--- src/rtl/instr_seq_if.sv ---
// Byte-wide memory read port between instr_seq (master) and instruction memory (slave).
// A request is held with a stable address until the cycle the slave acks it.
interface instr_seq_if;
    logic        o_mem_req;
    logic [31:0] o_mem_addr;
    logic        i_mem_ack;
    logic [7:0]  i_mem_data;

    modport master (output o_mem_req, o_mem_addr, input  i_mem_ack, i_mem_data);
    modport slave  (input  o_mem_req, o_mem_addr, output i_mem_ack, i_mem_data);
endinterface

--- src/rtl/instr_seq.sv ---
// Instruction fetch/decode sequencer: fetches a 16-bit word plus an optional 1/2/4-byte
// little-endian immediate over a byte port, decodes it and strobes write-back once.
module instr_seq #(
    parameter logic [31:0] RESET_PC = 32'h0000_0000
) (
    input  logic        i_clk,
    input  logic        i_rst,
    input  logic        i_run,
    instr_seq_if.master mem,
    output logic [3:0]  o_alu_action,
    output logic [1:0]  o_fmt,
    output logic [3:0]  o_rd_sel,
    output logic [3:0]  o_rs_sel,
    output logic        o_use_imm,
    output logic [31:0] o_imm,
    output logic        o_wb_en,
    output logic [31:0] o_pc,
    output logic        o_fault
);
    localparam logic [1:0] FMT_1B = 2'd1;
    localparam logic [1:0] FMT_2B = 2'd2;

    typedef enum logic [2:0] {
        S_IDLE  = 3'd0,
        S_F0    = 3'd1,
        S_F1    = 3'd2,
        S_IMM   = 3'd3,
        S_EXEC  = 3'd4,
        S_FAULT = 3'd5
    } state_t;

    state_t     state_q, state_d;
    logic [7:0] instr_lo;
    logic [1:0] imm_cnt;
    logic [1:0] imm_last;
    logic       fetching;
    logic       take;

    assign fetching = (state_q == S_F0) || (state_q == S_F1) || (state_q == S_IMM);
    // An ack only counts while a request is actually outstanding.
    assign take     = fetching && mem.i_mem_ack;
    assign imm_last = (o_fmt == FMT_1B) ? 2'd0 : (o_fmt == FMT_2B) ? 2'd1 : 2'd3;

    always_ff @(posedge i_clk) begin
        if (i_rst) state_q <= S_IDLE;
        else       state_q <= state_d;
    end

    always_comb begin
        state_d = state_q;
        case (state_q)
            S_IDLE:  if (i_run) state_d = S_F0;
            S_F0:    if (take) state_d = S_F1;
            S_F1:    if (take) begin
                         if (mem.i_mem_data[7])      state_d = S_FAULT;
                         else if (mem.i_mem_data[6]) state_d = S_IMM;
                         else                        state_d = S_EXEC;
                     end
            S_IMM:   if (take && imm_cnt == imm_last) state_d = S_EXEC;
            S_EXEC:  state_d = i_run ? S_F0 : S_IDLE;
            S_FAULT: state_d = S_FAULT;
            default: state_d = S_IDLE;
        endcase
    end

    always_comb begin
        mem.o_mem_req  = fetching;
        mem.o_mem_addr = o_pc;
        o_wb_en        = (state_q == S_EXEC);
        o_fault        = (state_q == S_FAULT);
    end

    // Fetch datapath: PC advances on the same edge that accepts a byte.
    always_ff @(posedge i_clk) begin
        if (i_rst) begin
            o_pc         <= RESET_PC;
            instr_lo     <= 8'h00;
            imm_cnt      <= 2'd0;
            o_alu_action <= 4'h0;
            o_fmt        <= 2'd0;
            o_rd_sel     <= 4'h0;
            o_rs_sel     <= 4'h0;
            o_use_imm    <= 1'b0;
            o_imm        <= 32'h0;
        end else if (take) begin
            o_pc <= o_pc + 32'd1;
            case (state_q)
                S_F0: instr_lo <= mem.i_mem_data;
                S_F1: begin
                    o_alu_action <= instr_lo[3:0];
                    o_fmt        <= instr_lo[5:4];
                    o_rd_sel     <= {mem.i_mem_data[1:0], instr_lo[7:6]};
                    o_rs_sel     <= mem.i_mem_data[5:2];
                    o_use_imm    <= mem.i_mem_data[6];
                    o_imm        <= 32'h0;
                    imm_cnt      <= 2'd0;
                end
                S_IMM: begin
                    o_imm[{imm_cnt, 3'b000} +: 8] <= mem.i_mem_data;
                    imm_cnt                       <= imm_cnt + 2'd1;
                end
                default: ;
            endcase
        end
    end
endmodule

--- src/flat_wrapper.sv ---
// flat-port wrapper written by rule: the top's interface ports become plain ports
module instr_seq_flat 
#(
    parameter logic [31:0] RESET_PC = 32'h0000_0000
)
  (i_clk, i_rst, i_run, o_alu_action, o_fmt, o_rd_sel, o_rs_sel, o_use_imm, o_imm, o_wb_en, o_pc, o_fault, mem_o_mem_req, mem_o_mem_addr, mem_i_mem_ack, mem_i_mem_data);
  instr_seq_if mem_i ();
  input  logic i_clk;
  input  logic i_rst;
  input  logic i_run;
  output logic [3:0] o_alu_action;
  output logic [1:0] o_fmt;
  output logic [3:0] o_rd_sel;
  output logic [3:0] o_rs_sel;
  output logic o_use_imm;
  output logic [31:0] o_imm;
  output logic o_wb_en;
  output logic [31:0] o_pc;
  output logic o_fault;
  output wire logic [$bits(mem_i.o_mem_req)-1:0] mem_o_mem_req;
  output wire logic [$bits(mem_i.o_mem_addr)-1:0] mem_o_mem_addr;
  input wire logic [$bits(mem_i.i_mem_ack)-1:0] mem_i_mem_ack;
  input wire logic [$bits(mem_i.i_mem_data)-1:0] mem_i_mem_data;
  assign mem_o_mem_req = mem_i.o_mem_req;
  assign mem_o_mem_addr = mem_i.o_mem_addr;
  assign mem_i.i_mem_ack = mem_i_mem_ack;
  assign mem_i.i_mem_data = mem_i_mem_data;
  instr_seq #(.RESET_PC(RESET_PC)) u_core (.i_clk(i_clk), .i_rst(i_rst), .i_run(i_run), .mem(mem_i), .o_alu_action(o_alu_action), .o_fmt(o_fmt), .o_rd_sel(o_rd_sel), .o_rs_sel(o_rs_sel), .o_use_imm(o_use_imm), .o_imm(o_imm), .o_wb_en(o_wb_en), .o_pc(o_pc), .o_fault(o_fault));
endmodule
--- config.mk ---
export PLATFORM = ihp-sg13g2
export DESIGN_NAME = instr_seq_flat
export DESIGN_NICKNAME = d
export VERILOG_FILES = /design/src/rtl/instr_seq_if.sv /design/src/rtl/instr_seq.sv /design/src/flat_wrapper.sv
export SDC_FILE = /design/constraint.sdc
export NUM_CORES = 1
export LEC_CHECK = 0
export ABC_AREA = 0
export BUFFER_PORTS_ARGS = -buffer_cell sg13g2_buf_2
export CORE_ASPECT_RATIO = 0.9
export CORE_UTILIZATION = 30
export CTS_CLUSTER_SIZE = 5
export DETAILED_ROUTE_END_ITERATION = 16
export HOLD_SLACK_MARGIN = 0.08
export PLACE_DENSITY = 0.51
export SETUP_SLACK_MARGIN = 0.3
export SYNTH_ARGS = -nofsm -noshare
export SYNTH_HDL_FRONTEND = slang
export SYNTH_SLANG_ARGS = --single-unit
--- constraint.sdc ---
create_clock -name i_clk -period 3.2 [get_ports i_clk]
set_input_delay 0 -clock i_clk [delete_from_list [all_inputs] [get_ports i_clk]]
set_output_delay 0 -clock i_clk [all_outputs]
set_load 0.01 [all_outputs]
==> results of run 1 <==
==> final timing paths <==
path | from | to | slack (ps)
worst min-delay path | i_rst | u_core.mem.o_mem_addr[31]$_SDFFE_PP0P_ | 240
worst min register to register | u_core.instr_lo[5]$_SDFFE_PP0P_ | u_core.o_fmt[1]$_SDFFE_PP0P_ | 290
worst max-delay path | u_core.mem.o_mem_addr[1]$_SDFFE_PP0P_ | u_core.mem.o_mem_addr[18]$_SDFFE_PP0P_ | 1630
worst max register to register | u_core.mem.o_mem_addr[1]$_SDFFE_PP0P_ | u_core.mem.o_mem_addr[18]$_SDFFE_PP0P_ | 1630
==> per-layer routing <==
| metal | track usage | vias to the layer above | routed length, µm |
|---|---|---|---|
| Metal3 | 0.103 | 29 | 8090 |
| Metal1 | - | 2041 | - |
| Metal4 | 0.00122 | 0 | 265 |
| Metal2 | 0.152 | 1721 | 9820 |
| Metal5 | 0 | - | 0 |
==> flip-flops by register name (all words and copies together) (netlist names) <==
register and count:
u_core.instr_lo 8, u_core.o_rs_sel 4, u_core.state_q 3, u_core.o_fmt 2
u_core.mem.o_mem_addr 32, u_core.o_alu_action 4, u_core.o_rd_sel 4, u_core.imm_cnt 2
u_core.o_imm 32, u_core.o_use_imm 1
==> report_power, final <==
group	internal (mW)	total (mW)	switching, mW
Clock	0.751	1.11	0.358
Sequential	1.60	1.62	0.0154
Combinational	0.0673	0.204	0.137
==> through the flow <==
step | std cells | hold slack (ps)
3_3_place_gp | 671 | 178
2_1_floorplan | 581 | 106
5_1_grt | 703 | 222
3_5_place_dp | 671 | 181
4_1_cts | 703 | 222
6_report | 703 | 236
==> final cells by class <==
type	instances	share of cell area
flip-flops and latches	92	0.428
multi-input cells	325	0.288
repair buffers	161	0.142
clock buffers	17	0.0711
tie cells	92	0.0634
inverters	12	0.00620
clock inverters	4	0.00207
==> worst reg2reg max path: stages (launching register included) <==
cell	delay, ps
dfrbpq_1	250
nand4_1	220
nor4_2	340
nand2_1	200
buf_1	180
or3_1	170
a21oi_1	80
==> what timing repair did <==
action | in CTS | in global routing
endpoints found under the hold margin | 57 | 0
hold buffers | 11 | 0
setup buffers | 0 | 0
endpoints found under the setup margin | 0 | 0
==> kinds of logic (layout without fill, tap and decap cells) <==
logic type      after synthesis  after routing
xor+xnor                     22             22
mux                           2              2
compound gates               89             89
simple gates                212            212
other cells                   1             92
flops                        92             92
buf+inv                      72            194
==> synth_stat cells (3+ instances only) <==
cell      count  area [µm²]
nor2_1       75         544
or4_1         3        43.5
a21oi_1      37         336
nor3_2        3        49.0
nor2b_1       9        81.6
dfrbpq_1     92        4510
xnor2_1       9         131
or3_1         5        63.5
nand3_1      13         118
nand4_1      15         163
nor3_1        5        45.4
inv_1        12        65.3
and3_1        3        38.1
o21ai_1      17         154
nand2_1      67         486
buf_1        53         385
buf_2         7        63.5
a22oi_1      33         358
and2_1        6        54.4
xor2_1       13         189
==> results.sh, run 1 <==
export IMPL_outcome="finished, violations left"
export IMPL_failed_checks="max-fanout violations"
export IMPL_clock_root_buffer="buf_8"
export IMPL_slowest_stage="nor4_2"
export IMPL_start_kind="register"
export IMPL_place_hpwl_um=14300
export IMPL_worstPathArrival_ps=1740
export IMPL_rsz0062_at_grt="no"
export IMPL_period_share=0.492
export IMPL_post_cts_resized=0
export IMPL_grt_pass1_wl_um=28100
export IMPL_critical_path_max_stage_delay_ps=340
export IMPL_worst_path_stages=6
export IMPL_place_congestion=0.522
export IMPL_fill_cells=1662
export IMPL_grt_max_degree=17
export IMPL_crit_family="simple AND/OR/NAND/NOR gates"
export IMPL_finalCriticalPeriod_ps=1570
export IMPL_power_mw=2.93
export IMPL_cap_viol_max_count=0
export IMPL_stdcell_area_mm2=0.0105
export IMPL_hold_viol=0
export IMPL_max_freq_ghz=0.635
export IMPL_cts_max_path_buffers=2
export IMPL_tapCellCount=0
export IMPL_slew_limit_headroom=0.758
export IMPL_synth_simple_gate_area_frac=0.224
export IMPL_syn2layout_area_growth_pct=30.7
export IMPL_grt_usage=0.0629
export IMPL_synth_compound_area_share=0.109
export IMPL_dr_pass1_iters=4
export IMPL_avgSynthCellArea_um2=16.5
export IMPL_die_h_um=191
export IMPL_clock_latency_ps=300
export IMPL_ir_worst_vdd_v=0.00532
export IMPL_ys_ff_latch=92
export IMPL_ant_nets=0
export IMPL_num_vias=3791
export IMPL_synth_xor_area_share=0.0396
export IMPL_power_leakage_nw=1010
export IMPL_cp_required_ps=3370
export IMPL_core_rowCount=40
export IMPL_reg2reg_depth=6
export IMPL_synth_mux_area_frac=0.00450
export IMPL_layout_drive_gt1_share=0.212
export IMPL_synth_distinct_cells=30
export IMPL_yosys_warnings=1
export IMPL_drcViolationCount=0
export IMPL_wirelength_um=18200
export IMPL_antenna_diode_count=0
export IMPL_setup_tns_ps=0
export IMPL_cts_sinks=92
export IMPL_drt_iter0_drc=145
export IMPL_synth_comb_area_leader="simple AND/OR/NAND/NOR gates"
export IMPL_fin_nets=713
export IMPL_post_route_util=0.405
export IMPL_whs_path_depth=3
export IMPL_clk_pin_slew_ps=30
export IMPL_antenna_found_initial=0
export IMPL_placed_area_mm2=0.00959
export IMPL_cts_tree="done"
export IMPL_dieWidth_um=208
export IMPL_cts_buffers=17
export IMPL_path_buf_inv=1
export IMPL_grt_pass1_vias=3997
export IMPL_multi_input_area_mm2=0.00303
export IMPL_dieArea_mm2=0.0396
export IMPL_clock_skew_ps=5.81
export IMPL_p_per_area_mw_per_mm2=278
export IMPL_hp_class="primary input to register"
export IMPL_avgViaCountPerCell=5.39
export IMPL_drv_fanout=1
export IMPL_coreArea_mm2=0.0261
export IMPL_port_buffers=125
export IMPL_final_common_cell="buf_2"
export IMPL_slew_violations=0
export IMPL_syn_inst=490
export IMPL_synth_ff_type="dfrbpq_1"
export IMPL_final_cell_mix="buf_2 (125), dfrbpq_1 (92), tiehi (92)"
export IMPL_h_tree_depth=4
export IMPL_synth_seq_area_share=0.559
export IMPL_gr_total_overflow=0
export IMPL_crit_chain="nand4_1 -> nor4_2 -> nand2_1 -> buf_1 -> or3_1 -> a21oi_1"
export IMPL_seqCellArea_mm2=0.00451
export IMPL_crit_type="register to register"
export IMPL_crit_fanout=8
export IMPL_syn_area_mm2=0.00806
export IMPL_setup_ws_ps=1630
export IMPL_endpoint_kind="register"
export IMPL_start_util=0.309
export IMPL_tightestPinTransition_ps=607
export IMPL_wire_per_inst_um=25.9
export IMPL_dp_slack_ps=1620
export IMPL_io_pins=126
export IMPL_setup_viol=0
Power figures use the tool's default switching activity.
==> run 2: changes to the inputs <==
--- a/config.mk
+++ b/config.mk
@@ -12,7 +12,7 @@
 export CTS_CLUSTER_SIZE = 5
 export DETAILED_ROUTE_END_ITERATION = 16
 export HOLD_SLACK_MARGIN = 0.08
-export PLACE_DENSITY = 0.51
+export PLACE_DENSITY = 0.53
 export SETUP_SLACK_MARGIN = 0.3
 export SYNTH_ARGS = -nofsm -noshare
 export SYNTH_HDL_FRONTEND = slang
==> constraint.sdc (replaced) <==
create_clock -name i_clk -period 1.35 [get_ports i_clk]
set_input_delay 0 -clock i_clk [delete_from_list [all_inputs] [get_ports i_clk]]
set_output_delay 0 -clock i_clk [all_outputs]
set_load 0.01 [all_outputs]
==> run 2 against run 1 <==
  * Critical endpoint is now u_core.mem.o_mem_addr[26]$_SDFFE_PP0P_
  * First-iteration DRC count grew 2.8%
  * Combinational power grew to 3.1 times the previous value
  * Utilization grew 2.8 points
  * Largest cell class unchanged
  * Final cell count grew 8.8%
  * The flow still finishes with violations (max-fanout violations)
  * Total power grew 150%
==> results.sh, run 2 (same netlist as run 1, synthesis figures left out) <==
export IMPL_layout_drive_gt1_share=0.277
export IMPL_crit_family="simple AND/OR/NAND/NOR gates"
export IMPL_max_freq_ghz=0.846
export IMPL_io_pins=126
export IMPL_seqCellArea_mm2=0.00454
export IMPL_ir_worst_vdd_v=0.0104
export IMPL_antenna_found_initial=0
export IMPL_placed_area_mm2=0.00978
export IMPL_cts_tree="done"
export IMPL_worstPathArrival_ps=1350
export IMPL_port_buffers=125
export IMPL_clock_latency_ps=300
export IMPL_wirelength_um=18500
export IMPL_cts_buffers=17
export IMPL_drv_fanout=1
export IMPL_syn2layout_area_growth_pct=39.7
export IMPL_clk_pin_slew_ps=30
export IMPL_rsz0062_at_grt="yes"
export IMPL_num_vias=3976
export IMPL_power_mw=7.21
export IMPL_core_rowCount=40
export IMPL_tapCellCount=0
export IMPL_place_congestion=0.517
export IMPL_crit_fanout=6
export IMPL_avgViaCountPerCell=5.20
export IMPL_path_buf_inv=1
export IMPL_h_tree_depth=4
export IMPL_setup_tns_ps=0
export IMPL_hold_viol=0
export IMPL_drt_iter0_drc=149
export IMPL_slew_limit_headroom=0.906
export IMPL_cap_viol_max_count=0
export IMPL_dr_pass1_iters=4
export IMPL_grt_pass1_wl_um=28400
export IMPL_gr_total_overflow=0
export IMPL_wire_per_inst_um=24.1
export IMPL_critical_path_max_stage_delay_ps=230
export IMPL_setup_viol=0
export IMPL_fill_cells=1613
export IMPL_slowest_stage="and4_2"
export IMPL_grt_usage=0.0628
export IMPL_grt_pass1_vias=4161
export IMPL_endpoint_kind="register"
export IMPL_crit_type="register to register"
export IMPL_period_share=0.875
export IMPL_final_cell_mix="buf_2 (140), tiehi (92), dfrbpq_1 (76)"
export IMPL_start_util=0.309
export IMPL_stdcell_area_mm2=0.0113
export IMPL_grt_max_degree=17
export IMPL_final_common_cell="buf_2"
export IMPL_place_hpwl_um=14200
export IMPL_path_common_cell="nand4_1"
export IMPL_dieWidth_um=208
export IMPL_power_leakage_nw=985
export IMPL_p_per_area_mw_per_mm2=641
export IMPL_die_h_um=191
export IMPL_tightestPinTransition_ps=235
export IMPL_fin_nets=764
export IMPL_finalCriticalPeriod_ps=1180
export IMPL_clock_skew_ps=2.87
export IMPL_coreArea_mm2=0.0261
export IMPL_hp_class="primary input to register"
export IMPL_multi_input_area_mm2=0.00311
export IMPL_drcViolationCount=0
export IMPL_hold_slack_ps=96.7
export IMPL_crit_chain="nand4_1 -> nor4_2 -> buf_2 -> and4_2 -> nand4_1 -> a21oi_1"
export IMPL_cts_max_path_buffers=2
export IMPL_clock_root_buffer="buf_8"
export IMPL_outcome="finished, violations left"
export IMPL_cts_sinks=92
export IMPL_failed_checks="max-fanout violations"
export IMPL_antenna_diode_count=0
export IMPL_slew_violations=0
export IMPL_ant_nets=0
export IMPL_dieArea_mm2=0.0396
export IMPL_start_kind="register"
export IMPL_cp_required_ps=1520
[run 2: cell types whose count changed in the layout (fill, tap and decap cells not counted), sizes merged]
cell,change
buf,+62
[run 2: report_power, final]
group	switching, mW	internal (mW)	total, mW
combinational	0.365	0.260	0.625
sequential	0.0357	3.81	3.84
clock	0.871	1.87	2.74
[run 2: worst paths after layout]
kind	cells after the start	slack (ps)	from	endpoint
min reg2reg	2	290	u_core.instr_lo[4]$_SDFFE_PP0P_	u_core.o_fmt[0]$_SDFFE_PP0P_
max reg2reg	6	170	u_core.mem.o_mem_addr[3]$_SDFFE_PP0P_	u_core.mem.o_mem_addr[26]$_SDFFE_PP0P_
max	6	170	u_core.mem.o_mem_addr[3]$_SDFFE_PP0P_	u_core.mem.o_mem_addr[26]$_SDFFE_PP0P_
min	4	100	mem_i_mem_ack	u_core.state_q[2]$_SDFFE_PP0P_
[run 2: metrics by stage]
step	setup slack, ps	util	instances
detailed placement	21.6	0.375	691
finish	168	0.432	765
CTS	166	0.423	747
global placement	23.4	0.375	691
floorplan	199	-	581
global route	61.6	0.432	765
[run 2: final cells by class]
type | instances | share of cell area
clock buffer | 28 | 0.0736
clock inverter | 4 | 0.00193
inverter | 12 | 0.00628
multi-input combinational | 325 | 0.276
sequential | 92 | 0.403
tie | 92 | 0.0593
timing repair buffer | 212 | 0.180
[run 2: worst min-delay path, cell delays in order]
cell and delay, ps:
buf_2 90, mux2_1 130, nor2_2 80, nor4_2 60
[run 2: timing repair]
item,in CTS,in global routing
cloned,0,0
hold buffers,11,0
setup buffers,13,18
hold endpoints to repair,56,0
resized for setup,26,24
setup endpoints to repair,85,80
pin swaps,13,15
[run 2: layer usage]
layer	vias to the layer above	global-route usage	routed length (µm)
Metal1	2151	-	-
Metal2	1771	0.145	9480
Metal3	52	0.109	8680
Metal4	2	0	288
Metal5	-	0	3
==> run 3: changes to the inputs <==
--- a/config.mk
+++ b/config.mk
@@ -5,14 +5,14 @@
 export SDC_FILE = /design/constraint.sdc
 export NUM_CORES = 1
 export LEC_CHECK = 0
-export ABC_AREA = 0
+export ABC_AREA = 1
 export BUFFER_PORTS_ARGS = -buffer_cell sg13g2_buf_2
 export CORE_ASPECT_RATIO = 0.9
 export CORE_UTILIZATION = 30
 export CTS_CLUSTER_SIZE = 5
 export DETAILED_ROUTE_END_ITERATION = 16
 export HOLD_SLACK_MARGIN = 0.08
-export PLACE_DENSITY = 0.53
+export PLACE_DENSITY = 0.54
 export SETUP_SLACK_MARGIN = 0.3
 export SYNTH_ARGS = -nofsm -noshare
 export SYNTH_HDL_FRONTEND = slang
==> run 3 against run 2 <==
  * Sequential share of layout area decreased by 2.8 points
  * The flow finishes with violations (max-fanout violations, negative setup slack)
  * Clock skew is 0.51 ps higher
  * Synthesized cell count is 1.6% lower
==> results.sh, run 3 <==
export IMPL_port_buffers=125
export IMPL_clock_latency_ps=300
export IMPL_tightestPinTransition_ps=256
export IMPL_slew_violations=0
export IMPL_synth_area_top_cells="dfrbpq_1 (59%), nor2_1 (6.3%), a21oi_1 (6.0%)"
export IMPL_fill_cells=1497
export IMPL_avgSynthCellArea_um2=16.0
export IMPL_avgViaCountPerCell=4.91
export IMPL_setup_viol=21
export IMPL_drv_fanout=1
export IMPL_io_pins=126
export IMPL_clk_pin_slew_ps=30
export IMPL_cap_viol_max_count=0
export IMPL_die_h_um=187
export IMPL_yosysTopAreaCellShare=0.586
export IMPL_start_kind="register"
export IMPL_antenna_diode_count=0
export IMPL_dieArea_mm2=0.0381
export IMPL_rrSetupSlack_ps=-660
export IMPL_critical_path_max_stage_delay_ps=190
export IMPL_dp_slack_ps=-513
export IMPL_power_mw=8.53
export IMPL_coreArea_mm2=0.0248
export IMPL_crit_chain="nand2_2 -> buf_1 -> buf_1 -> buf_2 -> buf_2 -> buf_2 -> buf_1 -> buf_1 -> buf_2 -> buf_1 -> buf_1 -> buf_1 -> buf_1 -> buf_1 -> buf_1 -> buf_1 -> buf_1 -> buf_1 -> buf_1 -> buf_1 -> buf_2 -> nor3_2 -> nor2_2 -> nor3_2"
export IMPL_fin_nets=833
export IMPL_grt_pass1_wl_um=28400
export IMPL_syn2layout_area_growth_pct=56.8
export IMPL_layoutNonFillerInstCount=833
export IMPL_hold_viol=0
export IMPL_reg2reg_depth=24
export IMPL_failed_checks="max-fanout violations, negative setup slack"
export IMPL_outcome="finished, violations left"
export IMPL_syn_inst=482
export IMPL_h_tree_depth=4
export IMPL_reg2reg_from="u_core.mem.o_mem_addr[0]$_SDFFE_PP0P_"
export IMPL_layout_drive_gt1_share=0.373
export IMPL_cts_buffers=17
export IMPL_clock_root_buffer="buf_8"
export IMPL_final_common_cell="buf_2"
export IMPL_worstPathArrival_ps=2180
export IMPL_wirelength_um=19400
export IMPL_synth_distinct_cells=25
export IMPL_clock_skew_ps=3.38
export IMPL_p_per_area_mw_per_mm2=707
export IMPL_gr_total_overflow=0
export IMPL_dr_pass1_iters=4
export IMPL_slowest_stage="dfrbpq_2"
export IMPL_place_inst=727
export IMPL_synth_ff_type="dfrbpq_1"
export IMPL_path_common_cell="buf_1"
export IMPL_syn_area_mm2=0.00769
export IMPL_ys_ff_latch=92
export IMPL_dieWidth_um=204
export IMPL_synth_seq_area_share=0.586
export IMPL_drcViolationCount=0
export IMPL_setup_ws_ps=-661
export IMPL_hold_slack_ps=102
export IMPL_ir_worst_vdd_v=0.0114
export IMPL_power_leakage_nw=872
export IMPL_synthTopCellsByCount="dfrbpq_1 (92), nor2_1 (67), inv_1 (62)"
export IMPL_post_route_util=0.486
export IMPL_slew_limit_headroom=0.898
export IMPL_yosysTopAreaCell="dfrbpq_1"
export IMPL_finalCriticalPeriod_ps=2010
export IMPL_worstHoldEndpoint="u_core.instr_lo[4]$_SDFFE_PP0P_"
export IMPL_tapCellCount=0
export IMPL_period_share=1.49
export IMPL_core_rowCount=39
export IMPL_wire_per_inst_um=23.3
export IMPL_antenna_found_initial=0
export IMPL_cts_tree="done"
export IMPL_place_congestion=0.508
export IMPL_grt_pass1_vias=4186
export IMPL_r2r_end="u_core.mem.o_mem_addr[3]$_SDFFE_PP0P_"
export IMPL_synth_most_common_cell="dfrbpq_1"
export IMPL_rsz0062_at_grt="yes"
export IMPL_final_cell_mix="buf_2 (151), buf_1 (108), tiehi (92)"
export IMPL_endpoint_kind="register"
export IMPL_ant_nets=0
export IMPL_start_util=0.310
export IMPL_num_vias=4087
export IMPL_drt_iter0_drc=226
export IMPL_crit_fanout=2
export IMPL_yosys_warnings=1
export IMPL_crit_type="register to register"
export IMPL_cts_sinks=92
export IMPL_place_hpwl_um=13900
export IMPL_max_freq_ghz=0.497
export IMPL_whs_path_depth=5
export IMPL_hp_class="primary input to register"
export IMPL_cts_max_path_buffers=2
export IMPL_grt_usage=0.0668
export IMPL_hold_start="mem_i_mem_ack"
export IMPL_grt_max_degree=17
export IMPL_cp_required_ps=1520
-- run 3: cell types whose count changed after synthesis, moves of 6 or more --
cell and delta:
o21ai_1 +19, xor2_1 -13, xnor2_1 -8, inv_1 +50
nand2_1 -41, nand3_1 -6, a22oi_1 -16, buf_2 -7
nor3_1 +38, a21oi_1 +14, nor2_1 -8, nand4_1 -12
-- run 3: worst max-delay path, delay by kind of cell, from the launching register on --
kind	cells	cell delay [ps]
flops	1	190
buf+inv	20	1380
simple gates	4	320
-- run 3: power breakdown --
part / switching, mW / total [mW] / internal, mW
registers: 0.109 / 4.21 / 4.10
clock network: 0.878 / 2.74 / 1.87
logic: 0.830 / 1.58 / 0.747
total: 1.82 / 8.53 / 6.71
-- run 3: cell families (layout without fill, tap and decap cells) --
kind of cell    after synthesis  count (layout)  synth area share
compound gates              107             107             0.132
flops                        92              92             0.586
other cells                   1              92          0.000943
xor+xnor                      1               1           0.00189
buf+inv                     111             371            0.0922
simple gates                170             170             0.187
-- run 3: timing repair --
action                                  4_1_cts  5_1_grt
endpoints found under the hold margin        62        0
hold buffers                                 10        0
endpoints found under the setup margin       82       89
resized for setup                            53      110
pin swaps                                    12       48
setup buffers                                34       31
-- run 3: worst max-delay path by stage --
stage | from | to | slack [ps] | depth (start not counted)
finish | u_core.mem.o_mem_addr[0]$_SDFFE_PP0P_ | u_core.mem.o_mem_addr[3]$_SDFFE_PP0P_ | -660 | 24
global route | u_core.mem.o_mem_addr[0]$_SDFFE_PP0P_ | u_core.mem.o_mem_addr[3]$_SDFFE_PP0P_ | -770 | 24
CTS | u_core.mem.o_mem_addr[1]$_SDFFE_PP0P_ | u_core.mem.o_mem_addr[31]$_SDFFE_PP0P_ | -510 | 14
detailed placement | u_core.mem.o_mem_addr[1]$_SDFFE_PP0P_ | u_core.mem.o_mem_addr[31]$_SDFFE_PP0P_ | -510 | 14
global placement | u_core.mem.o_mem_addr[1]$_SDFFE_PP0P_ | u_core.mem.o_mem_addr[31]$_SDFFE_PP0P_ | -480 | 14
floorplan | u_core.state_q[2]$_SDFFE_PP0P_ | u_core.mem.o_mem_addr[31]$_SDFFE_PP0P_ | -640 | 13
-- run 3: layout make-up --
type,instances,area [µm²],area share
Sequential cell,92,4520,0.375
Inverter,62,385,0.0319
Clock buffer,27,822,0.0681
Timing Repair Buffer,278,2740,0.227
Clock inverter,4,21.8,0.00180
Tie cell,92,668,0.0553
Multi-Input combinational cell,278,2910,0.241
-- run 3: metal layers --
| layer | global-route usage | up-vias | wire length [µm] |
|---|---|---|---|
| Metal2 | 0.172 | 1801 | 11100 |
| Metal4 | 0.000723 | 0 | 310 |
| Metal3 | 0.103 | 39 | 8020 |
| Metal1 | - | 2247 | - |
| Metal5 | 0 | - | 0 |
-- run 3: through the flow --
stage / setup TNS, ps / area, µm²
2_1_floorplan: -6730 / 8390
3_3_place_gp: -5300 / 9770
3_5_place_dp: -5970 / 9770
4_1_cts: -7840 / 11300
5_1_grt: -12850 / 12100
6_report: -9860 / 12100
